<file path="src/rtl/uart_packet_engine.sv">
// Packet layer between the UART controller and the memory port: parses framed
// write/read commands into byte-wide memory requests and returns ACK/NAK or read data.
module uart_packet_engine #(
  parameter int unsigned TIMEOUT_CYCLES = 32000,
  parameter logic [7:0]  SYNC_BYTE      = 8'hA5,
  parameter int unsigned ADDR_WIDTH     = 16
) (
  input  logic                  iClock,
  input  logic                  iReset_n,
  input  logic [7:0]            iRxByte,
  input  logic                  iRxReady,
  input  logic                  iRxError,
  output logic [7:0]            oTxByte,
  output logic                  oTxReady,
  input  logic                  iTxSent,
  output logic [ADDR_WIDTH-1:0] oMemAddr,
  output logic [7:0]            oMemWrData,
  output logic                  oMemWrEn,
  output logic                  oMemRdEn,
  input  logic                  iMemBusy,
  input  logic [7:0]            iMemRdData,
  input  logic                  iMemRdValid,
  output logic                  oBusy,
  output logic                  oPktDone,
  output logic [2:0]            oErrCode
);

  localparam logic [7:0] CmdWr = 8'h57;
  localparam logic [7:0] CmdRd = 8'h52;
  localparam logic [7:0] Ack   = 8'h06;
  localparam logic [7:0] Nak   = 8'h15;
  localparam int unsigned TW = $clog2(TIMEOUT_CYCLES + 1);
  localparam logic [TW-1:0] IdleMax = TW'(TIMEOUT_CYCLES - 1);

  typedef enum logic [3:0] {
    StIdle, StCmd, StAddrHi, StAddrLo, StLen, StWdata, StChk,
    StRdReq, StRdWait, StRdTx, StResp, StTxWait
  } state_e;

  state_e                r_state, w_state_d;
  logic                  r_is_wr, r_wr_en, r_tx_issued, r_ok;
  logic [ADDR_WIDTH-1:0] r_addr;
  logic [7:0]            r_wdata, r_xor, r_rd_xor, r_tx_byte;
  logic [8:0]            r_cnt;
  logic [2:0]            r_err;
  logic [TW-1:0]         r_idle_cnt;

  logic w_rx, w_rx_win, w_wr_acc, w_timeout, w_frame, w_overrun, w_cmd_ok;

  // A framing error on the same cycle as a byte discards the byte.
  assign w_rx      = iRxReady && !iRxError;
  assign w_rx_win  = (r_state >= StCmd) && (r_state <= StChk);
  assign w_wr_acc  = r_wr_en && !iMemBusy;
  assign w_timeout = w_rx_win && !iRxReady && (r_idle_cnt == IdleMax);
  assign w_frame   = w_rx_win && iRxError;
  assign w_overrun = w_rx && r_wr_en && !w_wr_acc && (r_state == StWdata || r_state == StChk);
  assign w_cmd_ok  = (iRxByte == CmdWr) || (iRxByte == CmdRd);

  always_ff @(posedge iClock or negedge iReset_n) begin
    if (!iReset_n) r_state <= StIdle;
    else           r_state <= w_state_d;
  end

  always_comb begin
    w_state_d = r_state;
    unique case (r_state)
      StIdle:   if (w_rx && iRxByte == SYNC_BYTE) w_state_d = StCmd;
      StCmd:    if (w_rx) w_state_d = w_cmd_ok ? StAddrHi : StResp;
      StAddrHi: if (w_rx) w_state_d = StAddrLo;
      StAddrLo: if (w_rx) w_state_d = StLen;
      StLen:    if (w_rx) w_state_d = r_is_wr ? StWdata : StChk;
      StWdata: begin
        if (w_rx) begin
          if (w_overrun)          w_state_d = StResp;
          else if (r_cnt == 9'd1) w_state_d = StChk;
        end
      end
      StChk: begin
        if (w_rx) begin
          if (!w_overrun && iRxByte == r_xor && !r_is_wr) w_state_d = StRdReq;
          else                                             w_state_d = StResp;
        end
      end
      StRdReq:  if (!iMemBusy) w_state_d = StRdWait;
      StRdWait: if (iMemRdValid) w_state_d = StRdTx;
      StRdTx:   if (r_tx_issued && iTxSent) w_state_d = (r_cnt == 9'd1) ? StResp : StRdReq;
      StResp:   w_state_d = StTxWait;
      StTxWait: if (iTxSent) w_state_d = StIdle;
      default:  w_state_d = StIdle;
    endcase
    if (w_frame || w_timeout) w_state_d = StIdle;
  end

  always_ff @(posedge iClock or negedge iReset_n) begin
    if (!iReset_n) begin
      r_is_wr     <= 1'b0;
      r_wr_en     <= 1'b0;
      r_tx_issued <= 1'b0;
      r_ok        <= 1'b0;
      r_addr      <= '0;
      r_wdata     <= 8'h00;
      r_xor       <= 8'h00;
      r_rd_xor    <= 8'h00;
      r_tx_byte   <= 8'h00;
      r_cnt       <= 9'd0;
      r_err       <= 3'd0;
      r_idle_cnt  <= '0;
    end else begin
      r_tx_issued <= (r_state == StRdTx) && (w_state_d == StRdTx);
      r_idle_cnt  <= (!w_rx_win || iRxReady) ? '0 : r_idle_cnt + TW'(1);
      // Write handshake runs independently of the parser so the last byte can land in CHK.
      if (w_wr_acc) begin
        r_wr_en <= 1'b0;
        r_addr  <= r_addr + ADDR_WIDTH'(1);
      end
      case (r_state)
        StIdle: begin
          if (w_rx && iRxByte == SYNC_BYTE) begin
            r_xor    <= 8'h00;
            r_rd_xor <= 8'h00;
            r_err    <= 3'd0;
            r_ok     <= 1'b0;
          end
        end
        StCmd: begin
          if (w_rx) begin
            r_xor   <= r_xor ^ iRxByte;
            r_is_wr <= (iRxByte == CmdWr);
            if (!w_cmd_ok) begin
              r_err     <= 3'd1;
              r_tx_byte <= Nak;
            end
          end
        end
        StAddrHi: if (w_rx) begin r_addr[15:8] <= iRxByte; r_xor <= r_xor ^ iRxByte; end
        StAddrLo: if (w_rx) begin r_addr[7:0]  <= iRxByte; r_xor <= r_xor ^ iRxByte; end
        StLen:    if (w_rx) begin r_cnt <= {iRxByte == 8'h00, iRxByte}; r_xor <= r_xor ^ iRxByte; end
        StWdata: begin
          if (w_overrun) begin
            r_wr_en   <= 1'b0;
            r_err     <= 3'd3;
            r_tx_byte <= Nak;
          end else if (w_rx) begin
            r_wdata <= iRxByte;
            r_wr_en <= 1'b1;
            r_xor   <= r_xor ^ iRxByte;
            r_cnt   <= r_cnt - 9'd1;
          end
        end
        StChk: begin
          if (w_overrun) begin
            r_wr_en   <= 1'b0;
            r_err     <= 3'd3;
            r_tx_byte <= Nak;
          end else if (w_rx) begin
            if (iRxByte != r_xor) begin
              r_err     <= 3'd2;
              r_tx_byte <= Nak;
            end else if (r_is_wr) begin
              r_tx_byte <= Ack;
              r_ok      <= 1'b1;
            end
          end
        end
        StRdWait: begin
          if (iMemRdValid) begin
            r_tx_byte <= iMemRdData;
            r_rd_xor  <= r_rd_xor ^ iMemRdData;
          end
        end
        StRdTx: begin
          if (r_tx_issued && iTxSent) begin
            r_addr <= r_addr + ADDR_WIDTH'(1);
            r_cnt  <= r_cnt - 9'd1;
            if (r_cnt == 9'd1) begin
              r_tx_byte <= r_rd_xor;
              r_ok      <= 1'b1;
            end
          end
        end
        default: ;
      endcase
      if (w_frame)   r_err <= 3'd5;
      if (w_timeout) r_err <= 3'd4;
    end
  end

  always_comb begin
    oBusy      = (r_state != StIdle);
    oTxReady   = (r_state == StResp) || (r_state == StRdTx && !r_tx_issued);
    oTxByte    = r_tx_byte;
    oMemRdEn   = (r_state == StRdReq);
    oMemWrEn   = r_wr_en;
    oMemWrData = r_wdata;
    oMemAddr   = r_addr;
    oPktDone   = (r_state == StTxWait) && iTxSent && r_ok;
    oErrCode   = r_err;
  end

endmodule

</file>
<file path="config.mk">
export PLATFORM = asap7
export DESIGN_NAME = uart_packet_engine
export DESIGN_NICKNAME = d
export VERILOG_FILES = /design/src/rtl/uart_packet_engine.sv
export SDC_FILE = /design/constraint.sdc
export NUM_CORES = 1
export LEC_CHECK = 0
export ABC_AREA = 1
export BUFFER_PORTS_ARGS = -buffer_cell BUFx2_ASAP7_75t_R
export CORE_ASPECT_RATIO = 1.5
export CORE_UTILIZATION = 60
export CORNER = BC
export DETAILED_ROUTE_END_ITERATION = 10
export HOLD_SLACK_MARGIN = 8.0
export PLACE_DENSITY = 0.82
export SYNTH_ARGS = -nofsm -noshare
export SYNTH_HDL_FRONTEND = slang
export SYNTH_SLANG_ARGS = --single-unit
</file>
<file path="constraint.sdc">
# times in ps, capacitances in fF
create_clock -name iClock -period 590 [get_ports iClock]
set_clock_uncertainty 15 [all_clocks]
set_input_delay 88.5 -clock iClock [delete_from_list [all_inputs] [get_ports iClock]]
set_output_delay 88.5 -clock iClock [all_outputs]
set_load 0.5 [all_outputs]
</file>
==> reports/results.ini, run 1 <==
[outcome]
status = completed

[place]
place_inst = 937
io_buffers = 62
dp_slack_ps = 245
place_hpwl_um = 1430
place_congestion = 0.614

[layout]
fillCellCount = 800
syn_to_final_growth_pct = 12.8
final_cells = 952
fin_nets = 861
drive_above_1_share = 0.214
antenna_cells = 0

[sta]
worst_slack_ps = 224
report.final.slew_viol_count = 0
setup_viol = 0
max_freq_mhz = 2730
min_period_ps = 366
slew_headroom = 0.500
rsz0062_at_grt = no
hold_viol = 0
worst_pin_slew_ps = 160
period_share = 0.620
fin_tns_setup_ps = 0

[floorplan]
fp-row-count = 55
die_x_um = 12.0
die_height_um = 17.0
start_util = 0.607
io_pins = 63
dieArea_um2 = 203
fp.coreArea_um2 = 148

[synthesis]
yosys_warnings = 1
ys_top_cells_by_count = NOR2x1, INVx1, DFFASRHQNx1, NAND2x1, AO21x1
ys_seq_area_frac = 0.351
synth_cells = 701
yosys_most_used_dff = DFFASRHQNx1
synth_cell_types = 36
synth_top_area_frac = 0.351
netlist_area_um2 = 89.5
syn_area_per_cell_um2 = 0.128
synth_area_leaders = DFFASRHQNx1, NOR2x1, NAND2x1, OAI21x1, AO21x1
async_flop_share = 1.00
yosys.cell_count.top_type = NOR2x1
synth-seq-cells = 83
yosys.area.top_type = DFFASRHQNx1

[setup_path]
crit_family = flip-flops
critPathCaptureType = output pin
critPathMaxStageDelay_ps = 69
critical-path-slowest-cell = DFFASRHQNx1
crit_arrival_ps = 262
crit_type = flop to output pin
start_kind = flop
path_buf_inv = 3
crit_chain = NAND2x2 -> INVx3 -> NAND2x2 -> INVx2 -> AO32x1 -> BUFx2
path_max_fanout = 15
timing.critical_path.mode_cell = NAND2x2
required_ps = 487

[power]
leakage_uw = 0.0523
pwr-share-seq = 0.300
power_uw = 1140
p_sw_frac = 0.460
power_frac_comb = 0.574
power_frac_clock = 0.126
power_switching_uw = 525
peakVddDrop_uv = 3410
pwr_density_cell_nw_per_um2 = 11300
p_int_uw = 617

[drt]
viasPerCell = 6.78
routed_wl_um = 1810
num_vias = 6457
drcViolationCount = 0
drt_iter0_markers = 95
wl_per_cell_um = 1.90
ant_nets = 0
first_pass_iters = 4

[grt]
grt_start_max_net_pins = 46
grt_overflow = 0
grt_pass1_vias = 6084
grt_util_all_layers = 0.109
grt_pass1_wl_um = 2890

[min_path]
hold_path.class = flop to flop

[clock_network]
numCtsBuffers = 9
cts_resized = 0
post-cts-setup-buffers = 0
cts_tree = done
cts.sinks = 83
cts_hold_buf = 0
clk_pin_slew_worst_paths_ps = 20
cts_max_path_buffers = 2
clk_latency_ps = 50
htree_levels = 3
cts-root-buf = BUFx4

[flow_run]
drv_cap = 0

==> path summary, 6_finish.rpt <==
path | depth (start not counted) | startpoint | slack [ps] | to
worst max-delay path | 6 | r_state[1] | 224 | oTxReady
worst min-delay path | 1 | oErrCode[1] | 24 | oErrCode[1]
worst max register to register | 8 | r_state[1] | 236 | r_cnt[5]
worst min register to register | 1 | oErrCode[1] | 24 | oErrCode[1]
max in group asynchronous | 2 | iReset_n | 423 | r_idle_cnt[0]
min in group asynchronous | 1 | iReset_n | 39 | oMemAddr[9]
==> final cells by class <==
class	instances	area, um2	share of cell area
Inverter	109	4.96	0.0491
Tie cell	83	3.63	0.0359
Multi-Input combinational cell	489	51.2	0.507
Sequential cell	83	31.5	0.311
Timing Repair Buffer	63	4.61	0.0456
Clock inverter	4	0.583	0.00577
Tap cell	110	3.21	0.0317
Clock buffer	11	1.39	0.0137
==> metal layers <==
metal	GRT usage	part of all wire	routed length [um]
M4	0.0175	0.072	130
M2	0.216	0.32	585
M3	0.250	0.55	1000
M6	0	0	0
M5	0.0395	0.047	85
M7	0.00255	0.0028	5
==> power groups by stage <==
stage / combinational (uW) / sequential (uW) / clock [uW]
detailed placement: 654 / 348 / 0
CTS: 656 / 343 / 145
finish: 655 / 343 / 143
global route: 683 / 347 / 150
floorplan: 581 / 337 / 0
global placement: 643 / 346 / 0
==> cells by family (layout without fill, tap and decap cells) <==
kind of cell | after synthesis | after routing | share of synthesized area
and+or+nand+nor | 287 | 287 | 0.310
AOI/OAI and AO/OA | 176 | 176 | 0.215
buffers and inverters | 128 | 187 | 0.0762
DFF | 83 | 83 | 0.351
xor gates and xnor gates | 26 | 26 | 0.0466
other | 1 | 83 | 0.000489
==> state kept, by name, indices dropped and copies added, names as in the netlist <==
register     cells
oMemAddr        16
r_xor            8
r_is_wr          1
r_ok             1
oMemWrEn         1
r_idle_cnt      15
r_rd_xor         8
r_cnt            9
oTxByte          8
r_state          4
oErrCode         3
r_tx_issued      1
oMemWrData       8
==> stage by stage <==
stage / utilization / hold slack (ps) / cell area, um2
after floorplan: - / 21.9 / 93.1
after global placement: 0.671 / 23.2 / 99.1
after detailed placement: 0.671 / 23.3 / 99.1
after CTS: 0.685 / 23.6 / 101
after global routing: 0.685 / 25.2 / 101
final: 0.685 / 23.8 / 101
==> cell usage in the layout, fill, tap and decap left out, types with 7 or more instances in the layout <==
cell type,count
TIEHIx1,83
XOR2x2,18
AND2x2,25
NOR2x2,7
XNOR2x2,8
OA21x2,14
BUFx4,9
NAND3x1,21
NAND2x1,65
NOR2x1,107
AOI21x1,34
NAND2x2,7
INVx1,100
BUFx2,62
OAI21x1,47
AO32x1,8
DFFASRHQNx1,83
AO21x1,54
OR2x2,7
AOI22x1,9
AND3x1,35
Power figures use the tool's default switching activity.
==> run 2, diff against run 1 <==
- ABC_AREA: 1 -> 0
- CORE_UTILIZATION: 60 -> 54
- PLACE_DENSITY: 0.82 -> 0.79
- clock period: 590 -> 335 ps (I/O delays scaled with it)
==> run 2 against run 1 <==
  * Sequential power grew 100%
  * Synthesized cell count shrank 16%
  * Clock power grew 69%
  * Power grew 70%
  * Register-to-register slack lost 190 ps
  * Critical path depth is the same
  * Routed wire length shrank 2.6%
  * Utilization shrank 4.6 points
  * Highest routed layer is now M5
==> reports/results.ini, run 2 <==
[grt]
grt_overflow = 0  ; unchanged
grt_pass1_wl_um = 2770  ; -4.3%
grt_pass1_vias = 5718  ; -6.0%
grt_util_all_layers = 0.107  ; -0.00210
grt_start_max_net_pins = 46  ; unchanged

[layout]
syn_to_final_growth_pct = 14.7
fin_nets = 748  ; -13%
fillCellCount = 787  ; -1.6%
multiInputGateArea_um2 = 43.1  ; -16%
final_cells = 838  ; -12%
layout_common_cells = DFFASRHQNx1, TIEHIx1, BUFx2, INVx1, NAND2x1
largest_reg_flops = 16  ; unchanged
regArea_um2 = 31.5  ; unchanged
antenna_cells = 0  ; unchanged
fin_util = 0.639  ; -0.0460
drive_above_1_share = 0.293  ; +0.0794

[power]
p_sw_frac = 0.407  ; -0.0530
power_switching_uw = 790  ; +51%
pwr_density_cell_nw_per_um2 = 21100  ; +87%
p_int_uw = 1150  ; +87%
pwr-share-seq = 0.361  ; +0.061
power_frac_comb = 0.514  ; -0.060
peakVddDrop_uv = 6540  ; +92%
leakage_uw = 0.0471  ; -10%
power_frac_clock = 0.124  ; -0.002
power_uw = 1940  ; +70%

[synthesis]
yosys.cell_count.top_type = DFFASRHQNx1
async_flop_share = 1.00  ; unchanged
synth_cell_types = 42  ; +17%
synth-seq-cells = 83  ; unchanged
synth_top_area_frac = 0.392  ; +0.0408
yosys_most_used_dff = DFFASRHQNx1
netlist_area_um2 = 80.2  ; -10%
ys_seq_area_frac = 0.392  ; +0.0408
ys_top_cells_by_count = DFFASRHQNx1, INVx1, NAND2x1, AO21x1, AND3x1
synth_area_leaders = DFFASRHQNx1, NAND2x1, AO21x1, OA21x2, AND3x1
yosys_warnings = 1  ; unchanged
synth_cells = 588  ; -16%
yosys.area.top_type = DFFASRHQNx1
syn_area_per_cell_um2 = 0.136  ; +6.8%

[sta]
report.final.slew_viol_count = 0  ; unchanged
min_period_ps = 293
fin_tns_setup_ps = 0  ; unchanged
setup_viol = 0  ; unchanged
period_share = 0.875
whs_ps = 11.4  ; -12.4 ps
worst_pin_slew_ps = 156  ; -4.31 ps
slew_headroom = 0.514  ; +0.0135
hold_viol = 0  ; unchanged
max_freq_mhz = 3410
rsz0062_at_grt = no

[setup_path]
crit_arrival_ps = 312  ; +50 ps
critical-path-slowest-cell = DFFASRHQNx1
critPathCaptureType = flop
crit_type = flop to flop
required_ps = 354  ; -132 ps
path_max_fanout = 12  ; -3
crit_family = compound AO/OA/AOI/OAI gates
path_buf_inv = 1  ; -2
start_kind = flop
crit_chain = INVx1 -> AND4x1 -> AOI22x1 -> OA211x2 -> NAND3x2 -> OA31x2
critPathMaxStageDelay_ps = 63  ; -6 ps

[clock_network]
post-cts-setup-buffers = 0  ; unchanged
htree_levels = 3  ; unchanged
cts_tree = done
clk_latency_ps = 49  ; about the same
cts-root-buf = BUFx4
numCtsBuffers = 9  ; unchanged
clk_pin_slew_worst_paths_ps = 20  ; about the same
cts.sinks = 83  ; unchanged
cts_max_path_buffers = 2  ; unchanged

[drt]
drt_iter0_markers = 153  ; +61%
num_vias = 6220  ; -3.7%
routed_wl_um = 1760  ; -2.6%
ant_nets = 0  ; unchanged
wl_per_cell_um = 2.10  ; +11%
first_pass_iters = 3  ; -1
drcViolationCount = 0  ; unchanged
viasPerCell = 7.42  ; +9.4%

[flow_run]
drv_cap = 0  ; unchanged

[place]
place_congestion = 0.643  ; +4.8%
place_inst = 814  ; -13%
place_hpwl_um = 1330  ; -6.7%
io_buffers = 62  ; unchanged

[outcome]
status = completed

[min_path]
hold_path.class = input port to flop

[floorplan]
die_x_um = 12.0  ; -0.19%
io_pins = 63  ; unchanged
fp-row-count = 54  ; -1.8%
die_height_um = 16.9  ; -0.20%
fp.coreArea_um2 = 144  ; -2.4%
dieArea_um2 = 202  ; -0.39%
start_util = 0.557  ; -0.0501

==> run 2: metal layers <==
layer  track usage  wire length (um)  share of wire  vias to the layer above
M6               0                 0              0                        0
M1               -                 -              -                     2270
M7               0                 0              0                        -
M3           0.235               975           0.55                      444
M4          0.0211               171          0.097                       72
M2           0.224               543           0.31                     3434
M5          0.0360                71          0.040                        0
==> run 2: worst paths after layout <==
kind                               startpoint            end  slack, ps  cells after the start
min in group asynchronous            iReset_n  r_idle_cnt[4]         14                      1
worst max-delay path               r_state[0]     oTxByte[0]         42                      6
max in group asynchronous            iReset_n    r_tx_issued        213                      2
worst min register to register     oTxByte[6]     oTxByte[6]         24                      1
worst max register to register     r_state[0]     oTxByte[0]         42                      6
worst min-delay path            iMemRdData[2]    r_rd_xor[2]         11                      4
==> run 2: final cells by class <==
type,count,area share
well taps,108,0.0342
inverters,66,0.0317
repair buffers,79,0.0653
tie cells,83,0.0394
clock buffers,13,0.0160
flip-flops and latches,83,0.342
clock inverters,3,0.00269
multi-input cells,403,0.469
==> run 2: cells by family after synthesis <==
logic type             count (synthesis)  share of synthesized area
buffers and inverters                101                     0.0694
XOR/XNOR                              18                     0.0362
AO/OA/AOI/OAI                        177                      0.256
AND/OR/NAND/NOR                      208                      0.245
flip-flops                            83                      0.392
other                                  1                   0.000545
==> run 2: metrics by stage <==
stage | cell area [um2] | worst slack [ps]
3_5_place_dp | 89.7 | 48.6
3_3_place_gp | 89.7 | 52.3
5_1_grt | 92.0 | 34.2
2_1_floorplan | 83.8 | 69.4
4_1_cts | 92.0 | 44.6
6_report | 92.0 | 41.9
==> run 2: what timing repair did <==
action | 4_1_cts | 5_1_grt
endpoints found under the hold margin | 8 | 0
hold buffers | 8 | 0
gates resized for setup | 0 | 0
==> run 2: worst register-to-register path, stage delays in order, from the launching register on <==
cell         delay, ps
DFFASRHQNx1         63
INVx1               41
AND4x1              42
AOI22x1             13
OA211x2             43
NAND3x2             32
OA31x2              31
==> run 2: power groups by stage <==
stage | clock network, uW | logic, uW | registers, uW
finish | 241 | 999 | 702
global placement | 0 | 975 | 706
global route | 254 | 1040 | 712
detailed placement | 0 | 991 | 712
CTS | 245 | 996 | 701
floorplan | 0 | 835 | 688
==> run 3, diff against run 2 <==
- ABC_AREA: 0 -> 1
- CORE_UTILIZATION: 54 -> 55
==> run 3 against run 2 <==
  * Cell area grew 11%
  * Final cell count grew 16%
  * Global-route usage shrank 0.21 points
  * Utilization grew 0.27 points
  * Routed wire length grew 3.4%
  * Clock power shrank 4%
  * Maximum frequency shrank 9.3%
  * Clock-buffer cell count shrank 2
  * Via count grew 4.0%
  * First-iteration DRC count grew 21%
  * Power grew 3.0%
  * Largest cell class unchanged
  * Highest routed layer unchanged
==> reports/results.ini, run 3 (synthesis results as in run 1) <==
[power]
peakVddDrop_uv = 6370  ; -2.6%
power_uw = 2000  ; +3.0%
pwr_density_cell_nw_per_um2 = 19600  ; -7.4%
leakage_uw = 0.0533  ; +13%

[setup_path]
reg2reg_slack_ps = 38  ; -4 ps
reg2reg_from = r_state[0]
required_ps = 270  ; -84 ps
crit_arrival_ps = 258  ; -54 ps
start_kind = flop
path_max_fanout = 15  ; +3
critPathCaptureType = output pin
crit_type = flop to output pin
cp-startpoint = r_state[0]

[place]
io_buffers = 62  ; unchanged
place_inst = 949  ; +17%
place_hpwl_um = 1450  ; +8.8%
place_congestion = 0.575  ; -11%

[grt]
grt_overflow = 0  ; unchanged
m4_usage = 0.0197  ; -0.00143
grt_start_max_net_pins = 37  ; -20%
grtUsagem3 = 0.242  ; +0.00704
grt_util_all_layers = 0.104  ; -0.00213
grt_pass1_wl_um = 2960  ; +7.0%
grtUsagem2 = 0.211  ; -0.0138
busiest_layer = M3
grt_pass1_vias = 6263  ; +9.5%

[sta]
period_share = 0.965  ; +0.0901
max_freq_mhz = 3090  ; -9.3%
report.final.slew_viol_count = 0  ; unchanged
worst_pin_slew_ps = 111  ; -44.6 ps
slew_headroom = 0.653  ; +0.139
hold_viol = 0  ; unchanged
min_period_ps = 323  ; +30.2 ps
setup_viol = 0  ; unchanged
rsz0062_at_grt = no
fin_tns_setup_ps = 0  ; unchanged

[clock_network]
cts-root-buf = BUFx4
numCtsBuffers = 9  ; unchanged
cts_tree = done
cts_max_path_buffers = 2  ; unchanged
clk_pin_slew_worst_paths_ps = 23  ; +3 ps
cts.sinks = 83  ; unchanged
htree_levels = 3  ; unchanged
clk_latency_ps = 50  ; about the same

[floorplan]
fp-row-count = 57  ; +5.6%
io_pins = 63  ; unchanged
dieArea_um2 = 219  ; +8.2%
die_height_um = 17.6  ; +4.1%
die_x_um = 12.4  ; +3.9%
start_util = 0.561  ; +0.00436
fp.coreArea_um2 = 160  ; +11%

[min_path]
min_from = iRxByte[2]
hold_path.class = input port to flop

[drt]
first_pass_iters = 4  ; +1
drt_iter0_markers = 185  ; +21%
ant_nets = 0  ; unchanged
num_vias = 6470  ; +4.0%
routed_wl_um = 1820  ; +3.4%
drcViolationCount = 0  ; unchanged
wl_per_cell_um = 1.87  ; -11%
viasPerCell = 6.65  ; -10%

[layout]
fin_nets = 877  ; +17%
drive_above_1_share = 0.229  ; -0.0638
layout_common_cells = NOR2x1, INVx1, DFFASRHQNx1, TIEHIx1, BUFx2
largest_reg_flops = 16  ; unchanged
layout_commonest_cell = NOR2x1
final_cells = 973  ; +16%
syn_to_final_growth_pct = 14.3
antenna_cells = 0  ; unchanged

[outcome]
status = completed

[flow_run]
drv_cap = 0  ; unchanged

==> run 3: final timing paths <==
kind	end	cells past startpoint
setup / recovery	oTxReady	7
hold / removal	oMemWrData[2]	2
hold reg to reg	oErrCode[1]	1
max in group asynchronous	r_xor[6]	4
min in group asynchronous	oMemWrEn	3
setup reg to reg	oMemAddr[11]	8
==> run 3: where the power goes <==
part / internal [uW] / switching, uW / leakage, uW
Sequential: 481 / 117 / 0.00910
Clock: 91.7 / 141 / 0.00121
Combinational: 498 / 673 / 0.0430
Total: 1070 / 931 / 0.0533
==> run 3: through the flow <==
| step | hold WS, ps | util | setup WS [ps] | area [um2] |
|---|---|---|---|---|
| after floorplan | 18.3 | - | 86.4 | 93.1 |
| after global placement | 23.2 | 0.626 | 51.1 | 99.9 |
| after detailed placement | 23.6 | 0.626 | 43.7 | 99.9 |
| after CTS | 8.40 | 0.641 | 12.4 | 102 |
| after global routing | 8.19 | 0.641 | 3.15 | 102 |
| final | 8.54 | 0.641 | 11.7 | 102 |
==> run 3: layout make-up <==
class	instances	area (um2)
inverter	109	4.96
tap	114	3.32
tie	83	3.63
clock inverter	5	0.656
fill	906	57.2
sequential	83	31.5
clock buffer	11	1.17
timing repair buffer	79	5.95
multi-input combinational	489	51.2
==> run 3: routing by layer <==
| layer | up-vias | routed length [um] |
|---|---|---|
| M4 | 68 | 137 |
| M3 | 371 | 1030 |
| M1 | 2489 | - |
| M2 | 3542 | 587 |
| M6 | 0 | 0 |
| M7 | - | 0 |
| M5 | 0 | 64 |
==> run 3: critical path, cell delays in order (launching register included) <==
cell         delay (ps)
DFFASRHQNx1          63
INVx3                16
NAND2x2              19
INVx3                11
NAND2x2              30
INVx2                23
AO32x1               30
BUFx2                14
==> run 3: timing repair <==
item	in CTS	in global routing
hold endpoints to repair	24	0
gates resized for setup	0	0
hold buffers	8	0
setup buffers	0	0
